==> config.mk <==
export PLATFORM = asap7
export DESIGN_NAME = seq_detector_prog
export DESIGN_NICKNAME = d
export VERILOG_FILES = /design/src/rtl/seqdet_pkg.sv /design/src/rtl/seqdet_sat_counter.sv /design/src/rtl/seq_detector_prog.sv
export SDC_FILE = /design/constraint.sdc
export NUM_CORES = 1
export LEC_CHECK = 0
export BUFFER_PORTS_ARGS = -buffer_cell BUFx2_ASAP7_75t_R
export CAP_MARGIN = 20
export CORE_MARGIN = 1
export CORE_UTILIZATION = 52
export CORNER = TC
export DETAILED_ROUTE_END_ITERATION = 8
export MAX_ROUTING_LAYER = M5
export PLACE_DENSITY = 0.77
export SETUP_SLACK_MARGIN = 15.0
export SYNTH_ARGS = -nofsm -noshare
export SYNTH_HDL_FRONTEND = slang
export SYNTH_SLANG_ARGS = --single-unit
==> constraint.sdc <==
# times in ps, capacitances in fF
create_clock -name clk -period 299 [get_ports clk]
set_input_delay 59.8 -clock clk [delete_from_list [all_inputs] [get_ports clk]]
set_output_delay 59.8 -clock clk [all_outputs]
set_load 2 [all_outputs]
==> src/rtl/seqdet_pkg.sv <==
// Shared types and helpers for the programmable serial pattern detector.
package seqdet_pkg;

    typedef enum logic {
        UNCFG = 1'b0,
        RUN   = 1'b1
    } state_t;

    // Width needed to hold a length value in the range 0..max_len.
    function automatic int lenw(input int max_len);
        return $clog2(max_len + 1);
    endfunction

    // Lengths beyond the supported maximum fall back to the maximum.
    function automatic int clamp_len(input int len, input int max_len);
        return (len > max_len) ? max_len : len;
    endfunction

endpackage

==> src/rtl/seqdet_sat_counter.sv <==
// Saturating event counter; clear beats increment.
module seqdet_sat_counter #(
    parameter int CNT_W = 8
) (
    input  logic             clk,
    input  logic             resetn,
    input  logic             inc,
    input  logic             clr,
    output logic [CNT_W-1:0] count
);

    logic [CNT_W-1:0] count_q;

    // Count events, hold at all-ones, clear on request.
    always_ff @(posedge clk or negedge resetn) begin
        if (!resetn) begin
            count_q <= '0;
        end else if (clr) begin
            count_q <= '0;
        end else if (inc && (count_q != {CNT_W{1'b1}})) begin
            count_q <= count_q + CNT_W'(1);
        end
    end

    assign count = count_q;

endmodule

==> src/rtl/seq_detector_prog.sv <==
// Runtime-programmable serial bit-pattern detector with Mealy match output,
// registered match copy and saturating match counter.
//
//   state | meaning
//   UNCFG | no legal configuration loaded yet, input stream ignored
//   RUN   | configured, accepted bits are shifted in and compared
module seq_detector_prog
    import seqdet_pkg::*;
#(
    parameter int MAX_LEN = 8,
    parameter int CNT_W   = 8
) (
    input  logic                       clk,
    input  logic                       resetn,
    input  logic                       cfg_we,
    input  logic [MAX_LEN-1:0]         cfg_pattern,
    input  logic [lenw(MAX_LEN)-1:0]   cfg_len,
    input  logic                       cfg_overlap,
    input  logic                       cnt_clr,
    input  logic                       in_valid,
    input  logic                       in_bit,
    output logic                       armed,
    output logic                       match,
    output logic                       match_q,
    output logic [CNT_W-1:0]           match_count
);

    localparam int LW = lenw(MAX_LEN);
    localparam logic [MAX_LEN:0] ONE = (MAX_LEN + 1)'(1);

    state_t             state_q, state_d;
    logic [MAX_LEN-1:0] pattern_q;
    logic [LW-1:0]      len_q;
    logic               overlap_q;
    // The newest bit is compared live from in_bit, so only MAX_LEN-1 past
    // bits ever need to be stored.
    logic [MAX_LEN-2:0] hist_q;
    logic [LW-1:0]      fill_q;
    logic               match_r;

    logic               cfg_ok;
    logic [LW-1:0]      cfg_len_c;
    logic               accepted;
    logic [MAX_LEN-1:0] mask;
    logic [MAX_LEN-1:0] window;
    logic               cmp_ok;
    logic               fill_ok;

    assign cfg_ok    = cfg_we && (cfg_len != '0);
    assign cfg_len_c = LW'(clamp_len(int'(cfg_len), MAX_LEN));
    // A config write steals the cycle, so any bit offered with it is dropped.
    assign accepted  = in_valid && (state_q == RUN) && !cfg_we;

    // Only the low len bits of pattern and history take part in the compare.
    assign mask    = MAX_LEN'((ONE << len_q) - ONE);
    assign window  = {hist_q, in_bit};
    assign cmp_ok  = ((window ^ pattern_q) & mask) == '0;
    assign fill_ok = fill_q >= (len_q - LW'(1));
    assign match   = accepted && fill_ok && cmp_ok;

    // State register.
    always_ff @(posedge clk or negedge resetn) begin
        if (!resetn) begin
            state_q <= UNCFG;
        end else begin
            state_q <= state_d;
        end
    end

    // Next-state logic: the first legal config write arms the detector for good.
    always_comb begin
        state_d = state_q;
        case (state_q)
            UNCFG:   if (cfg_ok) state_d = RUN;
            RUN:     state_d = RUN;
            default: state_d = UNCFG;
        endcase
    end

    // Configuration registers, reloaded on every legal write.
    always_ff @(posedge clk or negedge resetn) begin
        if (!resetn) begin
            pattern_q <= '0;
            len_q     <= '0;
            overlap_q <= 1'b0;
        end else if (cfg_ok) begin
            pattern_q <= cfg_pattern;
            len_q     <= cfg_len_c;
            overlap_q <= cfg_overlap;
        end
    end

    // History shift and fill tracking; non-overlap mode restarts fill after a match.
    always_ff @(posedge clk or negedge resetn) begin
        if (!resetn) begin
            hist_q <= '0;
            fill_q <= '0;
        end else if (cfg_ok) begin
            hist_q <= '0;
            fill_q <= '0;
        end else if (accepted) begin
            hist_q <= window[MAX_LEN-2:0];
            if (match && !overlap_q) begin
                fill_q <= '0;
            end else if (fill_q < len_q) begin
                fill_q <= fill_q + LW'(1);
            end
        end
    end

    // One-cycle delayed copy of the Mealy match.
    always_ff @(posedge clk or negedge resetn) begin
        if (!resetn) begin
            match_r <= 1'b0;
        end else begin
            match_r <= match;
        end
    end

    assign match_q = match_r;
    assign armed   = (state_q == RUN);

    seqdet_sat_counter #(
        .CNT_W (CNT_W)
    ) u_cnt (
        .clk    (clk),
        .resetn (resetn),
        .inc    (match),
        .clr    (cnt_clr),
        .count  (match_count)
    );

endmodule
=== Word-level counts from Yosys, hierarchy flattened ===
Cells that the tools add are included.
W data, S select, Z words.

* Add/sub/neg operators: 4
* Magnitude comparators: 3
* Equal/unequal tests: 1
* Shift-type cells: 1
* Mux-type cells: 11
* Bitwise gates (word level): 3
* Reduce and logical (&&, ||, !) cells: 15

{| class="wikitable"
|+ Operators with widths
! operator !! count
|-
| $mux W4 || 5
|-
| $mux W8 || 2
|-
| $mux W7 || 2
|-
| $add A8 B1 Y8 const B || 1
|-
| $and A8 B8 Y8 || 1
|-
| $logic_not A8 Y1 || 1
|-
| $ne A8 B8 Y1 const B || 1
|-
| $shl A1 B4 Y8 const A || 1
|-
| $sub A8 B1 Y8 const B || 1
|-
| $xor A8 B8 Y8 || 1
|-
| $logic_and A1 B1 Y1 || 7
|-
| $add A4 B1 Y4 const B || 1
|-
| $ge A4 B4 Y1 || 1
|-
| $gt A4 B4 Y1 const B || 1
|-
| $lt A4 B4 Y1 || 1
|-
| $reduce_bool A2 Y1 || 2
|-
| $reduce_bool A4 Y1 || 1
|-
| $sub A4 B1 Y4 const B || 1
|-
| $reduce_bool A3 Y1 || 1
|-
| $logic_not A1 Y1 || 2
|-
| $pmux W1 S2 || 1
|-
| $reduce_and A2 Y1 || 1
|-
| $mux W1 || 1
|-
| $not A1 Y1 || 1
|}

* Register bits after elaboration: 34
* Input port bits: 19
* Output and inout port bits: 11

=== Depth between registers and ports, before layout ===
Gate-level depths: netlist of the first run.

* Depth in word-level cells: 9
* Depth in mapped cells: 10
* Mapped depth without buffers: 8

=== Hierarchy ===
From an unflattened synthesis of the first run, not the netlist that was laid out.

* Cell total of the unflattened synthesis: 209
* Area, all modules: 29.816 um2

{| class="wikitable"
|+ By module, submodules not included
! module !! instances !! cells each !! area each (um2) !! seq. area each (um2)
|-
| seq_detector_prog || 1 || 162 || 23.153 || 9.856
|-
| seqdet_sat_counter || 1 || 47 || 6.663 || 3.033
|}

=== Worst setup path after synthesis of the first run ===
Ideal clock, no wire load.

* Path kind: reg2reg
* Start point: register len_q[2]
* End point: register u_cnt.count_q[4], in the netlist u_cnt.count[4]
* Setup time: 20.2 ps
* Arrival: 313.0 ps
* Slack: -34.2 ps
* Cell stages (with the launch flop): 10
* Path buffers: 1
* Period minus slack after synthesis: 333.2 ps
* Path through: DFFASRHQNx1 -> INVx3 -> OR4x1 -> AO22x1 -> OR4x1 -> AO211x2 -> INVx5 -> BUFx12f -> AO31x2 -> AND3x2

* Word-level cells in the longest chain between the ends: 7
* Elaborated cells between the ends (all ways): 10
* Classes of those cells: add/sub: 2; order compare: 1; shift: 1; bitwise: 1; reduce/logical: 5

{| class="wikitable"
|+ RTL lines
! what !! RTL line !! source
|-
| start, declared || seq_detector_prog.sv:33 || <nowiki>logic [LW-1:0] len_q;</nowiki>
|-
| start signal, assigned || seq_detector_prog.sv:88 || <nowiki>len_q <= cfg_len_c;</nowiki>
|-
| $shl A1 B4 Y8 || seq_detector_prog.sv:55 || <nowiki>assign mask = MAX_LEN'((ONE << len_q) - ONE);</nowiki>
|-
| $sub A8 B1 Y8 || seq_detector_prog.sv:55 ||
|-
| $and A8 B8 Y8 || seq_detector_prog.sv:57 || <nowiki>assign cmp_ok = ((window ^ pattern_q) & mask) == '0;</nowiki>
|-
| $logic_not A8 Y1 || seq_detector_prog.sv:57 ||
|-
| $logic_and A1 B1 Y1 (*) || seq_detector_prog.sv:59 || <nowiki>assign match = accepted && fill_ok && cmp_ok;</nowiki>
|-
| net match || seq_detector_prog.sv:23 || <nowiki>output logic match,</nowiki>
|-
| $logic_and A1 B1 Y1 (*) || seqdet_sat_counter.sv:20 || <nowiki>end else if (inc && (count_q != {CNT_W{1'b1}})) begin</nowiki>
|-
| $reduce_bool A2 Y1 (no line) (*) || - ||
|-
| end signal, assigned || seqdet_sat_counter.sv:21 || <nowiki>count_q <= count_q + CNT_W'(1);</nowiki>
|-
| end, declared || seqdet_sat_counter.sv:12 || <nowiki>logic [CNT_W-1:0] count_q;</nowiki>
|}

Mark *: on every way through the listed nets, which the timed path passes. The rest lies on a longest branch.
A chain may end at the register's enable or synchronous reset.

=== Worst setup path after layout of the first run ===
* Start point: register fill_q[2]
* End point: output match

* Word-level cells in the longest chain between the ends: 3

{| class="wikitable"
|+ RTL lines
! what !! RTL line !! source
|-
| start, declared || seq_detector_prog.sv:38 || <nowiki>logic [LW-1:0] fill_q;</nowiki>
|-
| start signal, assigned || seq_detector_prog.sv:106 || <nowiki>fill_q <= fill_q + LW'(1);</nowiki>
|-
| $ge A4 B4 Y1 || seq_detector_prog.sv:58 || <nowiki>assign fill_ok = fill_q >= (len_q - LW'(1));</nowiki>
|-
| $logic_and A1 B1 Y1 (2 in a row) || seq_detector_prog.sv:59 ||
|-
| end, declared || seq_detector_prog.sv:23 ||
|}

No other way between the ends.

==> results.yml, run 1 <==
logic_synthesis:
  ys_seq_elements: 34
  avgSynthCellArea_um2: 0.142
  synthCells: 209
  syn_area_um2: 29.7
  yosys_warnings: 1
  synth_cell_types: 34
  seq_area_frac_synth_pct: 43.4
power:
  seqPwrFrac_pct: 35.8
  p_sw_mw: 0.112
  p_total_mw: 0.334
  p_int_mw: 0.222
  power_frac_comb_pct: 35.7
  clkPwrFrac_pct: 28.4
  cellPowerDensity_nw_per_um2: 8500
  vdd_ir_drop_max_v: 0.00240
  power.leakage_nw: 31.6
  swShare_pct: 33.6
setup_path:
  path_cells: "BUFx6f -> OR4x1 -> AND3x1 -> OR4x2 -> AO211x2 -> INVx5 -> BUFx6f"
  slowest_delay_ps: 66
  cp_top_family: "simple AND/OR/NAND/NOR gates"
  worstPathRequired_ps: 239
  path_buf_inv: 3
  critical_path.most_common_cell: "BUFx6f"
  start_kind: "flop"
  crit_type: "flop to output pin"
  crit_path_end_kind: "output pin"
  r2r-start: "len_q[2]"
  path_max_fanout: 8
  worst_ep_arrival_time_ps: 305
  cp-startpoint: "fill_q[2]"
  cp_slowest_cell: "DFFASRHQNx1"
timing:
  setup_violations: 14
  layout_min_cycle_time_ps: 364
  finalCritPeriodShare_pct: 122
  fin_worst_skew_ps: 6.01
  slew_viol_final: 0
  maxSlewHeadroom_pct: 53.4
  tightestPinTransition_ps: 149
  rsz0062_at_grt: "true"
  max_freq_mhz: 2740
  setup_tns_ps: -560
  hold_viol: 0
  fin_ws_ps: -65.3
layout:
  syn_to_final_growth_pct: 32.4
  drive_gt1_share_pct: 41.0
  regArea_um2: 12.9
  nFillCells: 295
  final_cell_mix: "BUFx3 (40), DFFASRHQNx1 (34), TIEHIx1 (34), BUFx2 (33), INVx1 (24)"
  layout.nets: 333
  multiInputGateArea_um2: 14.4
  mostFrequentLayoutCell: "BUFx3"
  n_antenna_cell: 0
clock_network:
  clock-sinks: 34
  cts_buffer_depth: 2
  cts_tree: "built"
  cts_max_level: 2
  cts_buffers: 5
  clk_pin_slew_worst_paths_ps: 33
  cts_hold_buf: 0
  cts_root_buf: "BUFx2"
  clkLatencyLatePin_ps: 53
detailed_routing:
  first_iter_violations: 38
  drtAntennaViolNets: 0
  wirelength_um: 566
  first_pass_iters: 3
  vias_per_cell: 6.31
  route.detailed.drc: 0
  wl_per_cell_um: 1.53
  num_vias: 2327
global_routing:
  track_usage_pct: 10.7
  grt_pass1_vias: 2195
  overflow: 0
  grt_pass1_wl_um: 946
  grt_max_degree: 35
floorplan:
  initial_utilization_pct: 54.2
  io_pins: 30
  die_h_um: 9.55
  core-area_um2: 54.7
  fp-row-count: 27
  die_w_um: 9.55
  die_area_um2: 91.3
place:
  place.gp.congestion: 0.594
  dpl_worst_slack_ps: -18.4
  port-buffer-count: 29
  dp_hpwl_um: 426
flow_run:
  maxCapViolCount: 0
run_status:
  violations: "negative setup slack"
  outcome: "complete, but fails checks"
worst_hold_path:
  hp-class: "input pin to flop"
  hold_start: "cfg_pattern[7]"
[sequential cells by signal, summed over array words and instances (netlist names)]
signal and cells:
pattern_q 8, u_cnt.count 8, hist_q 7, fill_q 4, len_q 4, armed 1, match_q 1, overlap_q 1
[path summary, 6_finish.rpt]
kind / endpoint / slack [ps] / cells after the start
setup / recovery: match / -65 / 7
hold / removal: pattern_q[7] / 22 / 2
setup reg to reg: fill_q[0] / -53 / 12
hold reg to reg: pattern_q[6] / 73 / 2
max in group asynchronous: hist_q[6] / 237 / 1
min in group asynchronous: u_cnt.count[1] / 28 / 1
[power groups by stage]
stage	combinational [mW]	clock (mW)	sequential (mW)
after CTS	0.118	0.0946	0.120
after global routing	0.124	0.0987	0.120
after detailed placement	0.112	0	0.123
after global placement	0.111	0	0.123
after floorplan	0.0785	0	0.121
final	0.119	0.0949	0.120
[cells in the mapped netlist]
library cell	count	area [um2]
AO22x1	2	0.262
INVx5	1	0.102
BUFx12f	1	0.262
NOR3x1	1	0.160
AND4x2	3	0.350
OR4x1	6	0.612
AO211x2	1	0.233
AO21x1	18	1.57
DFFASRHQNx1	34	12.9
NOR2x1	13	1.14
AO32x1	1	0.117
AND3x2	1	0.102
BUFx6f	1	0.146
AOI22x1	1	0.146
XNOR2x2	5	0.802
AOI21x1	5	0.583
XOR2x2	3	0.481
OR2x2	1	0.0875
INVx3	2	0.146
AND3x1	15	1.31
OAI21x1	6	0.700
OA21x2	4	0.408
OR5x1	1	0.117
TIEHIx1	1	0.0437
OR4x2	4	0.467
BUFx2	4	0.292
BUFx3	3	0.262
OR3x1	8	0.700
INVx1	25	1.09
AO31x2	2	0.467
NAND2x1	14	1.22
OA211x2	10	1.17
AO221x1	3	0.437
AND2x2	9	0.787
[cells by family (layout without fill, tap and decap cells)]
kind of cell / after synthesis / after routing / synth area share, %
XOR/XNOR: 8 / 8 / 4.32
other: 1 / 34 / 0.147
flip-flops: 34 / 34 / 43.4
AND/OR/NAND/NOR: 76 / 76 / 23.8
buffers and inverters: 37 / 110 / 7.76
AO/OA/AOI/OAI: 53 / 53 / 20.5
[area by class of cell]
cell class	instances	area share [%]
multi-input combinational	137	36.7
sequential	34	32.8
timing repair buffer	74	16.9
tap	54	4.01
tie	34	3.79
inverter	28	3.45
clock buffer	8	2.26
[layer usage]
| layer | up-vias | GRT usage [%] | wire [um] |
|---|---|---|---|
| M1 | 895 | - | - |
| M2 | 1252 | 18.4 | 207 |
| M3 | 151 | 16.2 | 278 |
| M4 | 29 | 2.43 | 54 |
| M5 | 0 | 3.31 | 25 |
| M6 | 0 | - | 0 |
| M7 | - | - | 0 |
[per-stage QoR]
step,hold WS [ps],cells,area (um2),util [%]
2_1_floorplan,38.6,242,31.1,-
3_3_place_gp,73.4,351,37.0,67.7
3_5_place_dp,75.5,351,37.0,67.7
4_1_cts,23.2,366,39.0,71.3
5_1_grt,20.0,369,39.3,71.8
6_report,22.4,369,39.3,71.8
[timing repair]
action / 4_1_cts / 5_1_grt
setup buffers: 7 / 3
gates resized for setup: 9 / 0
setup endpoints to repair: 13 / 14
hold endpoints to repair: 0 / 0
pin swaps: 6 / 1
Note: power is estimated with default switching activity, not from simulation.
==> run 2, diff against run 1 <==
--- a/config.mk
+++ b/config.mk
@@ -12,7 +12,7 @@
 export CORNER = TC
 export DETAILED_ROUTE_END_ITERATION = 8
 export MAX_ROUTING_LAYER = M5
-export PLACE_DENSITY = 0.77
+export PLACE_DENSITY_LB_ADDON = 0.1
 export SETUP_SLACK_MARGIN = 15.0
 export SYNTH_ARGS = -nofsm -noshare
 export SYNTH_HDL_FRONTEND = slang
==> results.yml, run 2 (synthesis gave the netlist of run 1 again) <==
timing:
  hold_viol: 0
  fin_worst_skew_ps: 4.98
  rsz0062_at_grt: "true"
  max_freq_mhz: 2780
  fin_ws_ps: -61.3
  slew_viol_final: 0
  setup_violations: 14
  hold_ws_ps: 23.4
  setup_tns_ps: -496
  tightestPinTransition_ps: 149
  layout_min_cycle_time_ps: 360
  maxSlewHeadroom_pct: 53.5
  finalCritPeriodShare_pct: 120
place:
  port-buffer-count: 29
  dp_hpwl_um: 422
  dpl_worst_slack_ps: -19.8
  place.gp.congestion: 0.621
worst_hold_path:
  hp-class: "input pin to flop"
clock_network:
  cts_max_level: 2
  clock-sinks: 34
  cts_tree: "built"
  cts_buffer_depth: 2
  cts_root_buf: "BUFx2"
  cts_hold_buf: 0
  clk_pin_slew_worst_paths_ps: 32
  clkLatencyLatePin_ps: 51
  cts_buffers: 5
detailed_routing:
  first_iter_violations: 29
  route.detailed.drc: 0
  num_vias: 2228
  wl_per_cell_um: 1.50
  first_pass_iters: 3
  vias_per_cell: 6.05
  drtAntennaViolNets: 0
  wirelength_um: 552
setup_path:
  path_max_fanout: 6
  worstPathRequired_ps: 239
  crit_type: "flop to output pin"
  worst_ep_arrival_time_ps: 300
  crit_path_end_kind: "output pin"
  start_kind: "flop"
floorplan:
  die_area_um2: 91.3
  fp-row-count: 27
  initial_utilization_pct: 54.2
  core-area_um2: 54.7
  die_h_um: 9.55
  die_w_um: 9.55
  io_pins: 30
global_routing:
  overflow: 0
  grt_pass1_vias: 2170
  grt_max_degree: 35
  track_usage_pct: 10.5
  grt_pass1_wl_um: 942
layout:
  layout.nets: 332
  final_cell_mix: "BUFx3 (38), DFFASRHQNx1 (34), TIEHIx1 (34), BUFx2 (34), INVx1 (24)"
  syn_to_final_growth_pct: 32.2
  mostFrequentLayoutCell: "BUFx3"
  n_antenna_cell: 0
  drive_gt1_share_pct: 41.1
power:
  p_total_mw: 0.329
  power.leakage_nw: 31.5
  cellPowerDensity_nw_per_um2: 8380
  vdd_ir_drop_max_v: 0.00228
flow_run:
  maxCapViolCount: 0
run_status:
  outcome: "complete, but fails checks"
  violations: "negative setup slack"
[run 2: repair_timing]
action                                  4_1_cts  5_1_grt
gates resized for setup                       3        7
endpoints found under the hold margin         0        0
endpoints found under the setup margin       13       14
setup buffers                                 4        5
pin swaps                                     6        4
[run 2: routing by layer]
metal	vias up	wire (um)	track usage [%]
M1	893	-	-
M2	1206	220	19.1
M3	106	267	15.5
M4	23	39	2.16
M5	0	24	2.98
M6	0	0	-
M7	-	0	-
[run 2: report_power, final]
group          internal (mW)  switching [mW]
registers              0.107          0.0123
logic                 0.0654          0.0548
clock network         0.0453          0.0438
total                  0.218           0.111
[run 2: cell type report]
| cell class | count | area (um2) |
|---|---|---|
| timing repair buffer | 73 | 6.62 |
| tie | 34 | 1.49 |
| inverter | 28 | 1.36 |
| fill | 322 | 15.5 |
| tap | 54 | 1.57 |
| sequential | 34 | 12.9 |
| clock buffer | 8 | 0.816 |
| multi-input combinational | 137 | 14.5 |
[run 2: final timing paths]
kind / start / to / slack (ps) / cells past startpoint
setup / recovery: len_q[2] / match / -61 / 7
hold / removal: cfg_pattern[3] / pattern_q[3] / 23 / 2
setup reg to reg: len_q[2] / u_cnt.count[7] / -44 / 11
hold reg to reg: pattern_q[6] / pattern_q[6] / 73 / 2
max in group asynchronous: resetn / fill_q[3] / 237 / 1
min in group asynchronous: resetn / u_cnt.count[1] / 31 / 1
[run 2: worst max-delay path: stages, from the launching register on]
cell         delay (ps)
DFFASRHQNx1          75
INVx3                17
OR4x1                38
AO22x1               27
OR4x1                34
AO211x2              31
INVx5                10
BUFx6f               16
[run 2: stage by stage]
| step | std cells | util (%) | area [um2] |
|---|---|---|---|
| floorplan | 242 | - | 31.1 |
| global placement | 351 | 67.8 | 37.1 |
| detailed placement | 351 | 67.8 | 37.1 |
| CTS | 363 | 70.2 | 38.4 |
| global route | 368 | 71.7 | 39.2 |
| finish | 368 | 71.7 | 39.2 |
==> run 3, diff against run 2 <==
--- a/config.mk
+++ b/config.mk
@@ -7,6 +7,7 @@
 export LEC_CHECK = 0
 export BUFFER_PORTS_ARGS = -buffer_cell BUFx2_ASAP7_75t_R
 export CAP_MARGIN = 20
+export CORE_ASPECT_RATIO = 1.4
 export CORE_MARGIN = 1
 export CORE_UTILIZATION = 52
 export CORNER = TC
==> constraint.sdc (replaced) <==
# times in ps, capacitances in fF
create_clock -name clk -period 300 [get_ports clk]
set_input_delay 60 -clock clk [delete_from_list [all_inputs] [get_ports clk]]
set_output_delay 60 -clock clk [all_outputs]
set_load 2 [all_outputs]
==> results.yml, run 3 (synthesis gave the netlist of run 1 again) <==
timing:
  hold_viol: 0
  fin_worst_skew_ps: 4.81
  max_freq_mhz: 2760
  rsz0062_at_grt: "true"
  setup_violations: 14
  layout_min_cycle_time_ps: 363
  maxSlewHeadroom_pct: 52.8
  fin_ws_ps: -62.9
  finalCritPeriodShare_pct: 121
  slew_viol_final: 0
  tightestPinTransition_ps: 151
setup_path:
  worst_ep_arrival_time_ps: 303
  cp-startpoint: "len_q[2]"
  crit_path_end_kind: "output pin"
  worstPathRequired_ps: 240
  r2r-start: "len_q[2]"
  path_max_fanout: 5
  start_kind: "flop"
  reg2reg_depth: 12
  ff2ff_setup_slack_ps: -51
  worstReg2RegEnd: "fill_q[2]"
  cp-endpoint: "match"
  crit_type: "flop to output pin"
clock_network:
  cts_buffers: 5
  cts_root_buf: "BUFx2"
  clkLatencyLatePin_ps: 51
  cts_buffer_depth: 2
  clk_pin_slew_worst_paths_ps: 30
  cts_tree: "built"
  clock-sinks: 34
  cts_max_level: 2
floorplan:
  initial_utilization_pct: 54.4
  core-area_um2: 54.6
  fp-row-count: 32
  die_w_um: 8.38
  io_pins: 30
  die_h_um: 10.9
  die_area_um2: 91.7
run_status:
  violations: "negative setup slack"
  outcome: "complete, but fails checks"
power:
  power.leakage_nw: 31.0
  power_frac_comb_pct: 36.6
  p_int_mw: 0.194
  seqPwrFrac_pct: 40.4
  swShare_pct: 35.6
  vdd_ir_drop_max_v: 0.00205
  cellPowerDensity_nw_per_um2: 7710
  p_sw_mw: 0.107
  clkPwrFrac_pct: 23.0
detailed_routing:
  m2Wirelength_um: 179
  route.m4.wl_um: 30
  wl_per_cell_um: 1.51
  first_pass_iters: 4
  wirelength_um: 566
  num_vias: 2213
  wl_m3_um: 338
  route.detailed.drc: 0
  first_iter_violations: 42
  drtAntennaViolNets: 0
  vias_per_cell: 5.92
layout:
  drive_gt1_share_pct: 40.3
  n_antenna_cell: 0
  syn_to_final_growth_pct: 31.8
  regArea_um2: 12.9
  mostFrequentLayoutCell: "BUFx3"
  final_cell_mix: "BUFx3 (35), DFFASRHQNx1 (34), TIEHIx1 (34), BUFx2 (33), INVx1 (24)"
  nFillCells: 322
  multiInputGateArea_um2: 14.5
  postLayoutCellArea_um2: 39.1
  final_core_util_pct: 71.6
  layout.nets: 330
place:
  place.gp.congestion: 0.563
  dp_hpwl_um: 444
  dpl_cell_area_um2: 37.4
  port-buffer-count: 29
global_routing:
  track_usage_pct: 10.4
  grt_max_degree: 35
  grt_pass1_vias: 2167
  grt_pass1_wl_um: 931
  overflow: 0
flow_run:
  maxCapViolCount: 0
worst_hold_path:
  hp-class: "input pin to flop"
[run 3: critical path, stage by stage (launching register included)]
cell	delay, ps
DFFASRHQNx1	78
INVx3	17
OR4x1	38
AO22x1	27
OR4x1	34
AO211x2	30
INVx5	10
BUFx4f	17
[run 3: metrics by stage]
step / TNS (ps) / instances / total power [mW] / hold WS, ps / setup slack, ps
2_1_floorplan: -116 / 242 / 0.199 / 38.8 / -28.0
3_3_place_gp: -108 / 361 / 0.231 / 72.9 / -16.6
3_5_place_dp: -149 / 361 / 0.232 / 72.8 / -20.0
4_1_cts: -408 / 371 / 0.301 / 24.8 / -62.8
5_1_grt: -628 / 374 / 0.311 / 22.2 / -70.0
6_report: -533 / 374 / 0.302 / 25.7 / -62.9
[run 3: power groups by stage]
stage	registers [mW]	logic [mW]	clock network (mW)
global placement	0.125	0.106	0
CTS	0.122	0.109	0.0699
finish	0.122	0.110	0.0693
floorplan	0.121	0.0782	0
global route	0.123	0.115	0.0725
detailed placement	0.125	0.107	0
[run 3: cell type report]
class,instances,share of cell area (%)
multi-input combinational,137,37.1
sequential,34,33.0
timing repair buffer,71,16.6
tap,64,4.77
tie,34,3.80
inverter,28,3.47
clock buffer,6,1.38
[run 3: timing repair]
action	CTS	global route
resized for setup	4	5
gates cloned	0	0
setup buffers	5	4
endpoints found under the setup margin	14	14
pin swaps	4	4
hold buffers	0	0
[run 3: worst min path at each step]
| stage | startpoint | endpoint | slack [ps] | depth (start not counted) |
|---|---|---|---|---|
| final | cfg_pattern[3] | pattern_q[3] | 26 | 2 |
| after global placement | pattern_q[6] | pattern_q[6] | 73 | 2 |
| after detailed placement | pattern_q[6] | pattern_q[6] | 73 | 2 |
| after floorplan | resetn | armed | 39 | 0 |
| after global routing | cfg_pattern[1] | pattern_q[1] | 22 | 2 |
| after CTS | cfg_overlap | overlap_q | 25 | 2 |
[run 3: layer usage]
layer | up-vias | part of all wire, % | GRT usage [%]
M7 | - | 0 | -
M6 | 0 | 0 | -
M5 | 0 | 3.2 | 2.32
M4 | 25 | 5.3 | 2.18
M3 | 84 | 60 | 19.5
M2 | 1217 | 32 | 13.8
M1 | 887 | - | -
